$ cat config.mk
export PLATFORM = asap7
export DESIGN_NAME = pipe_ctrl_unit
export DESIGN_NICKNAME = d
export VERILOG_FILES = /design/src/rtl/pipe_ctrl_unit.sv
export SDC_FILE = /design/constraint.sdc
export NUM_CORES = 1
export LEC_CHECK = 0
export BUFFER_PORTS_ARGS = -buffer_cell BUFx4_ASAP7_75t_R
export CAP_MARGIN = 10
export CORE_UTILIZATION = 50
export CORNER = WC
export CTS_BUF_LIST = BUFx4_ASAP7_75t_R BUFx8_ASAP7_75t_R
export CTS_CLUSTER_SIZE = 28
export DETAILED_ROUTE_END_ITERATION = 10
export GPL_ROUTABILITY_DRIVEN = 0
export PLACE_DENSITY_LB_ADDON = 0.3
export SETUP_SLACK_MARGIN = 50.0
export SYNTH_ARGS = -nofsm -noshare
export SYNTH_HDL_FRONTEND = slang
export SYNTH_SLANG_ARGS = --single-unit
$ cat constraint.sdc
# times in ps, capacitances in fF
create_clock -name clk -period 455 [get_ports clk]
set_input_delay 0 -clock clk [delete_from_list [all_inputs] [get_ports clk]]
set_output_delay 0 -clock clk [all_outputs]
set_load 3 [all_outputs]
$ cat src/rtl/pipe_ctrl_unit.sv
// Pipeline control unit: ID decode, load-use / multi-cycle stall FSM and EX->MEM->WB control registers.
// Define CTRL_MEXT_EN to decode M-extension ops (funct7=0000001 on OP) as multi-cycle EX operations.
module pipe_ctrl_unit #(
    parameter int LOAD_BUBBLES  = 1,
    parameter int MULDIV_CYCLES = 4
) (
    input  logic        clk,
    input  logic        rst_n,
    input  logic [31:0] instr_i,
    input  logic        instr_valid_i,
    input  logic        flush_i,
    output logic        STALLSIG,
    output logic        ex_ALUSRC,
    output logic        ex_IMMTOREG,
    output logic        ex_MULDIV,
    output logic [1:0]  ex_ALUOP,
    output logic [1:0]  ex_BRANCH,
    output logic        mem_MEMWRITE,
    output logic        mem_MEMREAD,
    output logic        wb_REGWRITE,
    output logic [1:0]  wb_REGWRITESEL,
    output logic [4:0]  ex_rd,
    output logic [4:0]  mem_rd,
    output logic [4:0]  wb_rd,
    output logic        illegal_o
);

    typedef enum logic [1:0] {
        RUN    = 2'd0,
        LSTALL = 2'd1,
        MDBUSY = 2'd2
    } state_t;

    typedef struct packed {
        logic       alusrc;
        logic       immtoreg;
        logic       muldiv;
        logic [1:0] aluop;
        logic [1:0] branch;
        logic [1:0] wsel;
        logic       memwrite;
        logic       memread;
        logic       regwrite;
        logic [4:0] rd;
    } ex_ctrl_t;

    typedef struct packed {
        logic       memwrite;
        logic       memread;
        logic       regwrite;
        logic [1:0] wsel;
        logic [4:0] rd;
    } mem_ctrl_t;

    typedef struct packed {
        logic       regwrite;
        logic [1:0] wsel;
        logic [4:0] rd;
    } wb_ctrl_t;

`ifdef CTRL_MEXT_EN
    localparam logic MEXT_EN = 1'b1;
`else
    localparam logic MEXT_EN = 1'b0;
`endif

    localparam ex_ctrl_t   EX_BUBBLE = 17'b0_0_0_00_01_00_0_0_0_00000;
    localparam logic [5:0] LOAD_CNT  = 6'(LOAD_BUBBLES - 1);
    localparam logic [5:0] MD_CNT    = 6'(MULDIV_CYCLES - 1);

    // Field vector order: {ALUSRC, IMMTOREG, ALUOP, BRANCH, REGWRITESEL, MEMWRITE, MEMREAD, REGWRITE}.
    function automatic ex_ctrl_t fields_f(input logic [10:0] f);
        ex_ctrl_t c;
        c = EX_BUBBLE;
        {c.alusrc, c.immtoreg, c.aluop, c.branch, c.wsel, c.memwrite, c.memread, c.regwrite} = f;
        return c;
    endfunction

    state_t     state_q, state_d;
    logic [5:0] cnt_q, cnt_d;
    ex_ctrl_t   ex_q, ex_d, dec_s;
    mem_ctrl_t  mem_q, mem_d;
    wb_ctrl_t   wb_q, wb_d;
    logic       illegal_q;
    logic       dec_illegal_s;
    logic       uses_rs2_s;
    logic       hazard_s;
    logic       stall_s;
    logic       mem_bubble_s;
    logic       unused_funct3_s;

    assign unused_funct3_s = ^instr_i[14:12];

    // Combinational ID-stage decode; anything not listed becomes a bubble.
    always_comb begin
        dec_s         = EX_BUBBLE;
        dec_illegal_s = 1'b0;
        if (instr_valid_i) begin
            case (instr_i[6:0])
                7'b0110011: begin
                    if (instr_i[31:25] == 7'b0000001) begin
                        if (MEXT_EN) begin
                            dec_s.muldiv   = 1'b1;
                            dec_s.aluop    = 2'b10;
                            dec_s.regwrite = 1'b1;
                        end else begin
                            dec_illegal_s = 1'b1;
                        end
                    end else begin
                        dec_s = fields_f(11'b0_0_10_01_00_0_0_1);
                    end
                end
                7'b0010011: dec_s = fields_f(11'b1_0_10_01_00_0_0_1);
                7'b0000011: dec_s = fields_f(11'b1_0_00_01_01_0_1_1);
                7'b1100111: dec_s = fields_f(11'b1_0_11_10_10_0_0_1);
                7'b0100011: dec_s = fields_f(11'b1_0_00_01_00_1_0_0);
                7'b1100011: dec_s = fields_f(11'b0_0_01_11_00_0_0_0);
                7'b0110111: dec_s = fields_f(11'b0_1_00_01_00_0_0_1);
                7'b0010111: dec_s = fields_f(11'b0_0_11_11_11_0_0_1);
                7'b1101111: dec_s = fields_f(11'b0_0_11_11_10_0_0_1);
                default:    dec_illegal_s = 1'b1;
            endcase
            // rd only matters for writers; S/B immediate bits must not look like a destination.
            if (dec_s.regwrite) begin
                dec_s.rd = instr_i[11:7];
            end else begin
                dec_s.rd = 5'd0;
            end
        end else begin
            dec_illegal_s = 1'b0;
        end
    end

    // Load-use detection against the load currently in EX.
    always_comb begin
        uses_rs2_s = (instr_i[6:0] == 7'b0110011) || (instr_i[6:0] == 7'b0100011) ||
                     (instr_i[6:0] == 7'b1100011);
        if (instr_valid_i && ex_q.memread && (ex_q.rd != 5'd0)) begin
            hazard_s = (ex_q.rd == instr_i[19:15]) || (uses_rs2_s && (ex_q.rd == instr_i[24:20]));
        end else begin
            hazard_s = 1'b0;
        end
    end

    // Stall FSM next-state, stall output and EX-stage next value.
    always_comb begin
        state_d      = state_q;
        cnt_d        = cnt_q;
        stall_s      = 1'b0;
        ex_d         = dec_s;
        mem_bubble_s = 1'b0;
        case (state_q)
            RUN: begin
                if (flush_i) begin
                    ex_d    = EX_BUBBLE;
                    state_d = RUN;
                    cnt_d   = 6'd0;
                end else if (hazard_s) begin
                    stall_s = 1'b1;
                    ex_d    = EX_BUBBLE;
                    if (LOAD_BUBBLES > 1) begin
                        state_d = LSTALL;
                        cnt_d   = LOAD_CNT;
                    end else begin
                        state_d = RUN;
                        cnt_d   = 6'd0;
                    end
                end else if (dec_s.muldiv) begin
                    state_d = MDBUSY;
                    cnt_d   = MD_CNT;
                end else begin
                    state_d = RUN;
                    cnt_d   = 6'd0;
                end
            end
            LSTALL: begin
                ex_d = EX_BUBBLE;
                if (flush_i) begin
                    state_d = RUN;
                    cnt_d   = 6'd0;
                end else begin
                    stall_s = 1'b1;
                    if (cnt_q <= 6'd1) begin
                        state_d = RUN;
                        cnt_d   = 6'd0;
                    end else begin
                        cnt_d = cnt_q - 6'd1;
                    end
                end
            end
            MDBUSY: begin
                // The M-op is older than any branch in EX's shadow, so flush is ignored here.
                stall_s      = 1'b1;
                ex_d         = ex_q;
                mem_bubble_s = 1'b1;
                if (cnt_q <= 6'd1) begin
                    state_d = RUN;
                    cnt_d   = 6'd0;
                end else begin
                    cnt_d = cnt_q - 6'd1;
                end
            end
            default: begin
                state_d = RUN;
                cnt_d   = 6'd0;
                ex_d    = EX_BUBBLE;
            end
        endcase
    end

    // MEM and WB stage next values.
    always_comb begin
        if (mem_bubble_s) begin
            mem_d = '0;
        end else begin
            mem_d = '{memwrite: ex_q.memwrite, memread: ex_q.memread, regwrite: ex_q.regwrite,
                      wsel: ex_q.wsel, rd: ex_q.rd};
        end
        wb_d = '{regwrite: mem_q.regwrite, wsel: mem_q.wsel, rd: mem_q.rd};
    end

    // State, counter and stage registers.
    always_ff @(posedge clk or negedge rst_n) begin
        if (!rst_n) begin
            state_q   <= RUN;
            cnt_q     <= 6'd0;
            ex_q      <= EX_BUBBLE;
            mem_q     <= '0;
            wb_q      <= '0;
            illegal_q <= 1'b0;
        end else begin
            state_q   <= state_d;
            cnt_q     <= cnt_d;
            ex_q      <= ex_d;
            mem_q     <= mem_d;
            wb_q      <= wb_d;
            illegal_q <= dec_illegal_s;
        end
    end

    assign STALLSIG       = stall_s;
    assign ex_ALUSRC      = ex_q.alusrc;
    assign ex_IMMTOREG    = ex_q.immtoreg;
    assign ex_MULDIV      = ex_q.muldiv & MEXT_EN;
    assign ex_ALUOP       = ex_q.aluop;
    assign ex_BRANCH      = ex_q.branch;
    assign ex_rd          = ex_q.rd;
    assign mem_MEMWRITE   = mem_q.memwrite;
    assign mem_MEMREAD    = mem_q.memread;
    assign mem_rd         = mem_q.rd;
    assign wb_REGWRITE    = wb_q.regwrite;
    assign wb_REGWRITESEL = wb_q.wsel;
    assign wb_rd          = wb_q.rd;
    assign illegal_o      = illegal_q;

endmodule

==> summary.txt, run 1 <==
Die
  – Die Wd: just under 10 um
  – Die height: between 9 and 10 um
  – Die area: between 90 and 100 um2
  – Starting Density: between 50% and 60%
  – Row count: 29
  – Core Box Area: 61.7 um2
  – # IOs: 65

STA
  – Unrepaired setup endpoints after global routing: yes
  – FMAX: 2260 MHz
  – Max-slew headroom: between 60% and 70%
  – Post-route setup TNS: 0 ps
  – Clock skew after layout: 5.97 ps
  – Slew Limit Fails: 0
  – Final setup margin: 12.8 ps
  – Tightest Pin Transition: ~110 ps
  – Final min period: 442 ps
  – Final Setup Violations: 0
  – Hold Violations, Final: 0
  – Worst hold slack: roughly 6.7 ps
  – Final period utilization: a little over nine tenths

Power
  – Max rail drop VDD: slightly above 1 mV
  – Logic pwr share: approximately 18%
  – Pwr dens: around 2800 nW/um2
  – NetSw: ~0.037 mW
  – Clock share of power: ~40%
  – Int Power: between 0.07 and 0.08 mW
  – Total Power: 0.117 mW
  – Pleak: 489 nW
  – Reg power frac: approximately two fifths
  – Switch share: between 30% and 40%

Placement
  – Dpl cell area: approximately 39 um2
  – Buffers on Ports: 60
  – Post-DP HPWL: between 400 and 500 um
  – Pre-CTS setup slack: between 70 and 80 ps
  – Post-Place Cells: about 350

Worst setup path
  – Worst R2R Path Depth: 6
  – Flop2flop setup slack: between 60 and 70 ps
  – Worst setup path endpoint: STALLSIG
  – Crit path DAT: approximately 440 ps
  – Critical path startpoint: ex_rd[4]$_DFFE_PN0N_
  – Crit path kind: reg -> out
  – FF-to-FF Start: ex_rd[4]$_DFFE_PN0N_
  – Critical R2R Capture: ex_BRANCH[0]$_DFFE_PN1N_
  – CP endpoint kind: primary output
  – Critical Path RT: around 460 ps
  – Crit-path max FO: 3
  – Startpoint Class: flop

GRT
  – Grt total ovfl: 0
  – Largest net degree at the start of global routing: 43
  – GRT Resource Usage Total: 7.14%
  – Number of global-route vias before repair: roughly 2100
  – Global-route wire length before repair: just over 900 um

Layout
  – Non-filler cells in the finished layout: about 390
  – Final core occ: between 60 and 70%
  – Layout Nets: ~360
  – Share of cells above drive strength 1: 41.8%
  – Design Area, Final: around 42 um2
  – Layout area overhead: 33.4%
  – Antenna diode count: 0

Clock tree
  – Clock latency at the later pin of the worst-skew pair: about 81 ps
  – Max clock buf depth: 2
  – CTS root buf: BUFx4
  – CTS clock-pin slew for the worst setup and hold paths: between 30 and 40 ps
  – H-Tree Depth: 2
  – CTS buffer count: 5
  – CTS tree: done
  – Clock sinks: 42

Route
  – DRC errors left: 0
  – Pre-antenna DRT Iters: 2
  – Initial DRC count: between 40 and 50
  – Via-to-Cell Ratio: 5.80
  – Avg WL per Cell: between 1 and 1.5 um
  – DRT antenna net count: 0
  – Drt total wl: 551 um
  – M4 wire length: between 50 and 60 um
  – DR vias: around 2200
  – Routed length on M2: ~190 um
  – M3 wire length: ~270 um

Yosys
  – Post-synthesis sequential area ratio: slightly above 50%
  – Fraction of registers with async set/reset: between 90% and 100%
  – Cells after Synth: 220
  – Synthesis-stage register bit count: 42
  – Ys Warns: 1
  – Mapped Area: roughly 31 um2
  – Syn avg cell area: between 0.1 and 0.15 um2
  – Main synth FF type: DFFASRHQNx1
  – Post-synth cell types: 29

Flow run
  – Max_cap viols: 0

Status
  – Status: completed

Worst hold path
  – Hold Crit Class: in -> reg
## metal layers
layer | vias up | track usage [%] | share of wire (%)
M1 | 866 | - | -
M2 | 1189 | 15.0 | 35
M3 | 144 | 14.0 | 49
M4 | 41 | 3.27 | 11
M5 | 0 | 2.98 | 5.4
M6 | 0 | 0 | 0
M7 | - | 0 | 0
## worst max-delay path, cell delays in order, from the launching register on
cell         delay [ps]
DFFASRHQNx1         116
XOR2x2               62
AND5x2               58
AOI21x1              17
OR2x2                40
AOI221x1             25
BUFx5                42
## cell families after synthesis
| family | share of synthesized area, % |
|---|---|
| buffers and inverters | 12.6 |
| and+or+nand+nor | 19.5 |
| DFF | 50.7 |
| AOI/OAI and AO/OA | 10.7 |
| xor gates and xnor gates | 6.13 |
| other | 0.279 |
## final cells by class
| cell class | instances | area (um2) |
|---|---|---|
| Clock buffer | 6 | 0.612 |
| Clock inverter | 2 | 0.160 |
| Fill cell | 343 | 19.9 |
| Inverter | 42 | 1.84 |
| Multi-Input combinational cell | 106 | 11.6 |
| Sequential cell | 42 | 15.9 |
| Tap cell | 58 | 1.69 |
| Tie cell | 43 | 1.88 |
| Timing Repair Buffer | 87 | 8.18 |
## cells in the mapped netlist, types with 3 or more instances
cell type	n	share of area [%]
AND2x2	22	6.1
AND3x1	13	3.6
AND4x1	6	2.0
AND5x1	4	1.5
AO21x1	4	1.1
AO22x1	4	1.7
AO32x1	11	4.1
BUFx2	22	5.1
BUFx3	6	1.7
DFFASRHQNx1	42	51
INVx1	42	5.9
NAND2x1	3	0.84
NOR2x1	8	2.2
OA21x2	3	0.98
OR3x1	3	0.84
XOR2x2	10	5.1
## layout by cell type, fill, tap and decap left out, types with 4 or more instances in the layout
cell type    instances
AND2x2              22
BUFx4               65
BUFx2               26
NOR2x1               8
AND4x1               6
AO32x1              11
DFFASRHQNx1         42
AND3x1              13
AO22x1               4
AO21x1               4
XOR2x2              10
INVx1               42
TIEHIx1             42
## power groups by stage
stage,clock network (mW),logic [mW],registers [mW]
final,0.0478,0.0210,0.0482
after global routing,0.0505,0.0221,0.0482
after CTS,0.0482,0.0210,0.0482
after detailed placement,0,0.0182,0.0497
after global placement,0,0.0182,0.0497
after floorplan,0,0.00894,0.0497
## worst min path at each step
stage | end | start | cells past startpoint
2_1_floorplan | ex_BRANCH[0]$_DFFE_PN1N_ | rst_n | 0
3_3_place_gp | ex_ALUOP[0]$_DFFE_PN0N_ | rst_n | 1
3_5_place_dp | mem_q[6]$_DFF_PN0_ | rst_n | 1
4_1_cts | ex_q[7]$_DFFE_PN0N_ | instr_i[4] | 4
5_1_grt | state_q[0]$_DFF_PN0_ | flush_i | 5
6_report | illegal_o$_DFF_PN0_ | instr_valid_i | 4
## sequential cells by signal (all words and copies together) (netlist names)
name / flops
ex_q: 5
wb_REGWRITESEL: 2
ex_BRANCH: 1
state_q: 2
ex_ALUOP: 2
wb_rd: 5
cnt_q: 6
illegal_o: 1
wb_REGWRITE: 1
mem_rd: 5
mem_MEMREAD: 1
ex_ALUSRC: 1
mem_q: 3
mem_MEMWRITE: 1
ex_IMMTOREG: 1
ex_rd: 5
## repair_timing
item                                    in CTS  in global routing
setup buffers                                6                  0
endpoints found under the setup margin       1                  1
endpoints found under the hold margin       53                  0
hold buffers                                20                  0
pin swaps                                    7                  0
(Power assumes the default switching activity.)
==> run 2: changes to the inputs <==
Settings changed: CORE_ASPECT_RATIO set to 2.
==> run 2 against run 1 <==
Compared with the run above:
- non-clock buffer count shrank 4
- combinational power about the same
- register-to-register slack worse by 9 ps
- hold slack got worse by 1.4 ps
- global-route usage is 0.34 points higher
- utilization is 1.1 points higher
==> summary.txt, run 2 (same netlist as run 1, synthesis figures left out) <==
Layout
  – Design Area, Final: 42.4 um2 (+1.4%)
  – Max reg flops: 6 (unchanged)
  – Leading cell type in the layout, fill and taps excluded: BUFx4
  – Most frequent cells in the layout: 64 x BUFx4, 42 x INVx1, 42 x DFFASRHQNx1, 42 x TIEHIx1
  – Layout Nets: 359 (-1.1%)
  – Layout area overhead: 35.2%
  – Final core occ: 68.9% (+1.1 points)
  – Biggest register: cnt_q
  – Non-filler cells in the finished layout: 406 (+5.2%)
  – Antenna diode count: 0 (unchanged)
  – Share of cells above drive strength 1: 41.4% (-0.41 points)

STA
  – Clock skew after layout: 5.26 ps (-0.712 ps)
  – Max-slew headroom: 67.5% (+2.7 points)
  – Post-route setup TNS: 0 ps (unchanged)
  – Final Setup Violations: 0 (unchanged)
  – FMAX: 2220 MHz (-2.0%)
  – Final setup margin: 3.94 ps (-8.81 ps)
  – Final min period: 451 ps (+8.81 ps)
  – Unrepaired setup endpoints after global routing: yes
  – Tightest Pin Transition: 104 ps (-8.51 ps)
  – Worst hold slack: 5.32 ps (-1.42 ps)
  – Slew Limit Fails: 0 (unchanged)
  – Hold Violations, Final: 0 (unchanged)
  – Final period utilization: 99.1% (+1.9 points)

Die
  – Die area: 100 um2 (+1.9%)
  – Row count: 41 (+41%)
  – # IOs: 65 (unchanged)
  – Starting Density: 51.0% (+0.13 points)
  – Die height: 13.2 um (+33%)
  – Core Box Area: 61.6 um2 (-0.26%)
  – Die Wd: 7.60 um (-23%)

GRT
  – Largest net degree at the start of global routing: 43 (unchanged)
  – Global-route wire length before repair: 966 um (+5.3%)
  – Grt total ovfl: 0 (unchanged)
  – GRT Resource Usage Total: 7.48% (+0.34 points)
  – Number of global-route vias before repair: 2159 (+4.7%)

Power
  – Reg power frac: 41.4% (+0.2 points)
  – Pleak: 484 nW (-1.1%)
  – NetSw: 0.0389 mW (+4.1%)
  – Int Power: 0.0770 mW (-2.7%)
  – Pwr dens: 2740 nW/um2 (-1.8%)
  – Total Power: 0.116 mW (-0.49%)
  – Logic pwr share: 18.3% (+0.3 points)
  – Clock share of power: 40.3% (-0.5 points)
  – Switch share: 33.4% (+1.5 points)
  – Max rail drop VDD: 2.72 mV (+160%)

Clock tree
  – CTS tree: done
  – Max clock buf depth: 2 (unchanged)
  – H-Tree Depth: 2 (unchanged)
  – CTS buffer count: 5 (unchanged)
  – Clock sinks: 42 (unchanged)
  – CTS root buf: BUFx4
  – Clock latency at the later pin of the worst-skew pair: 83 ps (about the same)
  – CTS clock-pin slew for the worst setup and hold paths: 39 ps (+2 ps)

Route
  – Avg WL per Cell: 1.43 um (about the same)
  – DRT antenna net count: 0 (unchanged)
  – Initial DRC count: 22 (-50%)
  – Pre-antenna DRT Iters: 3 (+1)
  – DRC errors left: 0 (unchanged)
  – DR vias: 2179 (-2.7%)
  – Via-to-Cell Ratio: 5.37 (-7.5%)
  – Drt total wl: 580 um (+5.3%)

Placement
  – Pre-CTS setup slack: 71.1 ps (+1.05 ps)
  – Post-DP HPWL: 471 um (+9.3%)
  – Dpl cell area: 39.6 um2 (+1.8%)
  – Post-Place Cells: 376 (+6.8%)
  – Buffers on Ports: 60 (unchanged)

Flow run
  – Max_cap viols: 0 (unchanged)

Worst setup path
  – Critical Path RT: 455 ps (about the same)
  – Critical path startpoint: ex_rd[0]$_DFFE_PN0N_
  – CP max stage cell: DFFASRHQNx1
  – Crit path DAT: 451 ps (+9 ps)
  – Crit-path max FO: 4 (+1)
  – FF-to-FF Start: ex_rd[0]$_DFFE_PN0N_
  – Startpoint Class: flop
  – CP endpoint kind: primary output
  – Critical-path cell list: XOR2x2 > AND5x2 > AOI21x1 > OR2x2 > AOI221x1 > BUFx5
  – Slowest Stage Delay on Critical Path: 120 ps (+3 ps)
  – Crit path kind: reg -> out

Status
  – Status: completed

Worst hold path
  – Hold Crit Class: in -> reg
  – Hold Startpoint: flush_i
## run 2: cell count changes in the layout (fill, tap and decap cells not counted), sizes merged
cell  change
BUF       -5
INV       +1
## run 2: final cells by class
class | instances | area [um2]
timing repair buffer | 83 | 7.89
sequential | 42 | 15.9
multi-input combinational | 106 | 11.8
tie | 43 | 1.88
clock inverter | 3 | 0.248
fill | 310 | 19.1
tap | 82 | 2.39
inverter | 42 | 1.84
clock buffer | 5 | 0.510
## run 2: repair_timing
item                                    CTS  global route
hold buffers                             20             0
endpoints found under the setup margin    1             2
hold endpoints to repair                 53             0
pin swaps                                 7             0
setup buffers                             2             0
## run 2: final timing paths
check,end,slack [ps],cells past startpoint
worst max-delay path,STALLSIG,4,6
min in group asynchronous,wb_rd[4]$_DFF_PN0_,17,5
max in group asynchronous,ex_BRANCH[0]$_DFFE_PN1N_,370,5
worst min register to register,wb_REGWRITESEL[0]$_DFF_PN0_,63,1
worst min-delay path,state_q[0]$_DFF_PN0_,5,5
worst max register to register,ex_BRANCH[0]$_DFFE_PN1N_,54,6
## run 2: power by group through the flow
stage	logic [mW]	registers [mW]	clock network [mW]
2_1_floorplan	0.00894	0.0497	0
3_3_place_gp	0.0183	0.0497	0
3_5_place_dp	0.0184	0.0497	0
4_1_cts	0.0212	0.0482	0.0477
5_1_grt	0.0224	0.0481	0.0507
6_report	0.0213	0.0482	0.0470
## run 2: worst max-delay path, delay by kind of cell, from the launching register on
kind,cells,cell delay [ps]
flip-flops,1,120
AND/OR/NAND/NOR,2,99
XOR/XNOR,1,65
AO/OA/AOI/OAI,2,42
buffers and inverters,1,42
## run 2: routing by layer
metal	wire length [um]	global-route usage, %	vias up	share of wire, %
M6	0	0	0	0
M4	43	2.75	47	7.4
M7	0	0	-	0
M5	37	3.66	0	6.4
M2	162	12.4	1156	28
M1	-	-	858	-
M3	337	17.3	118	58
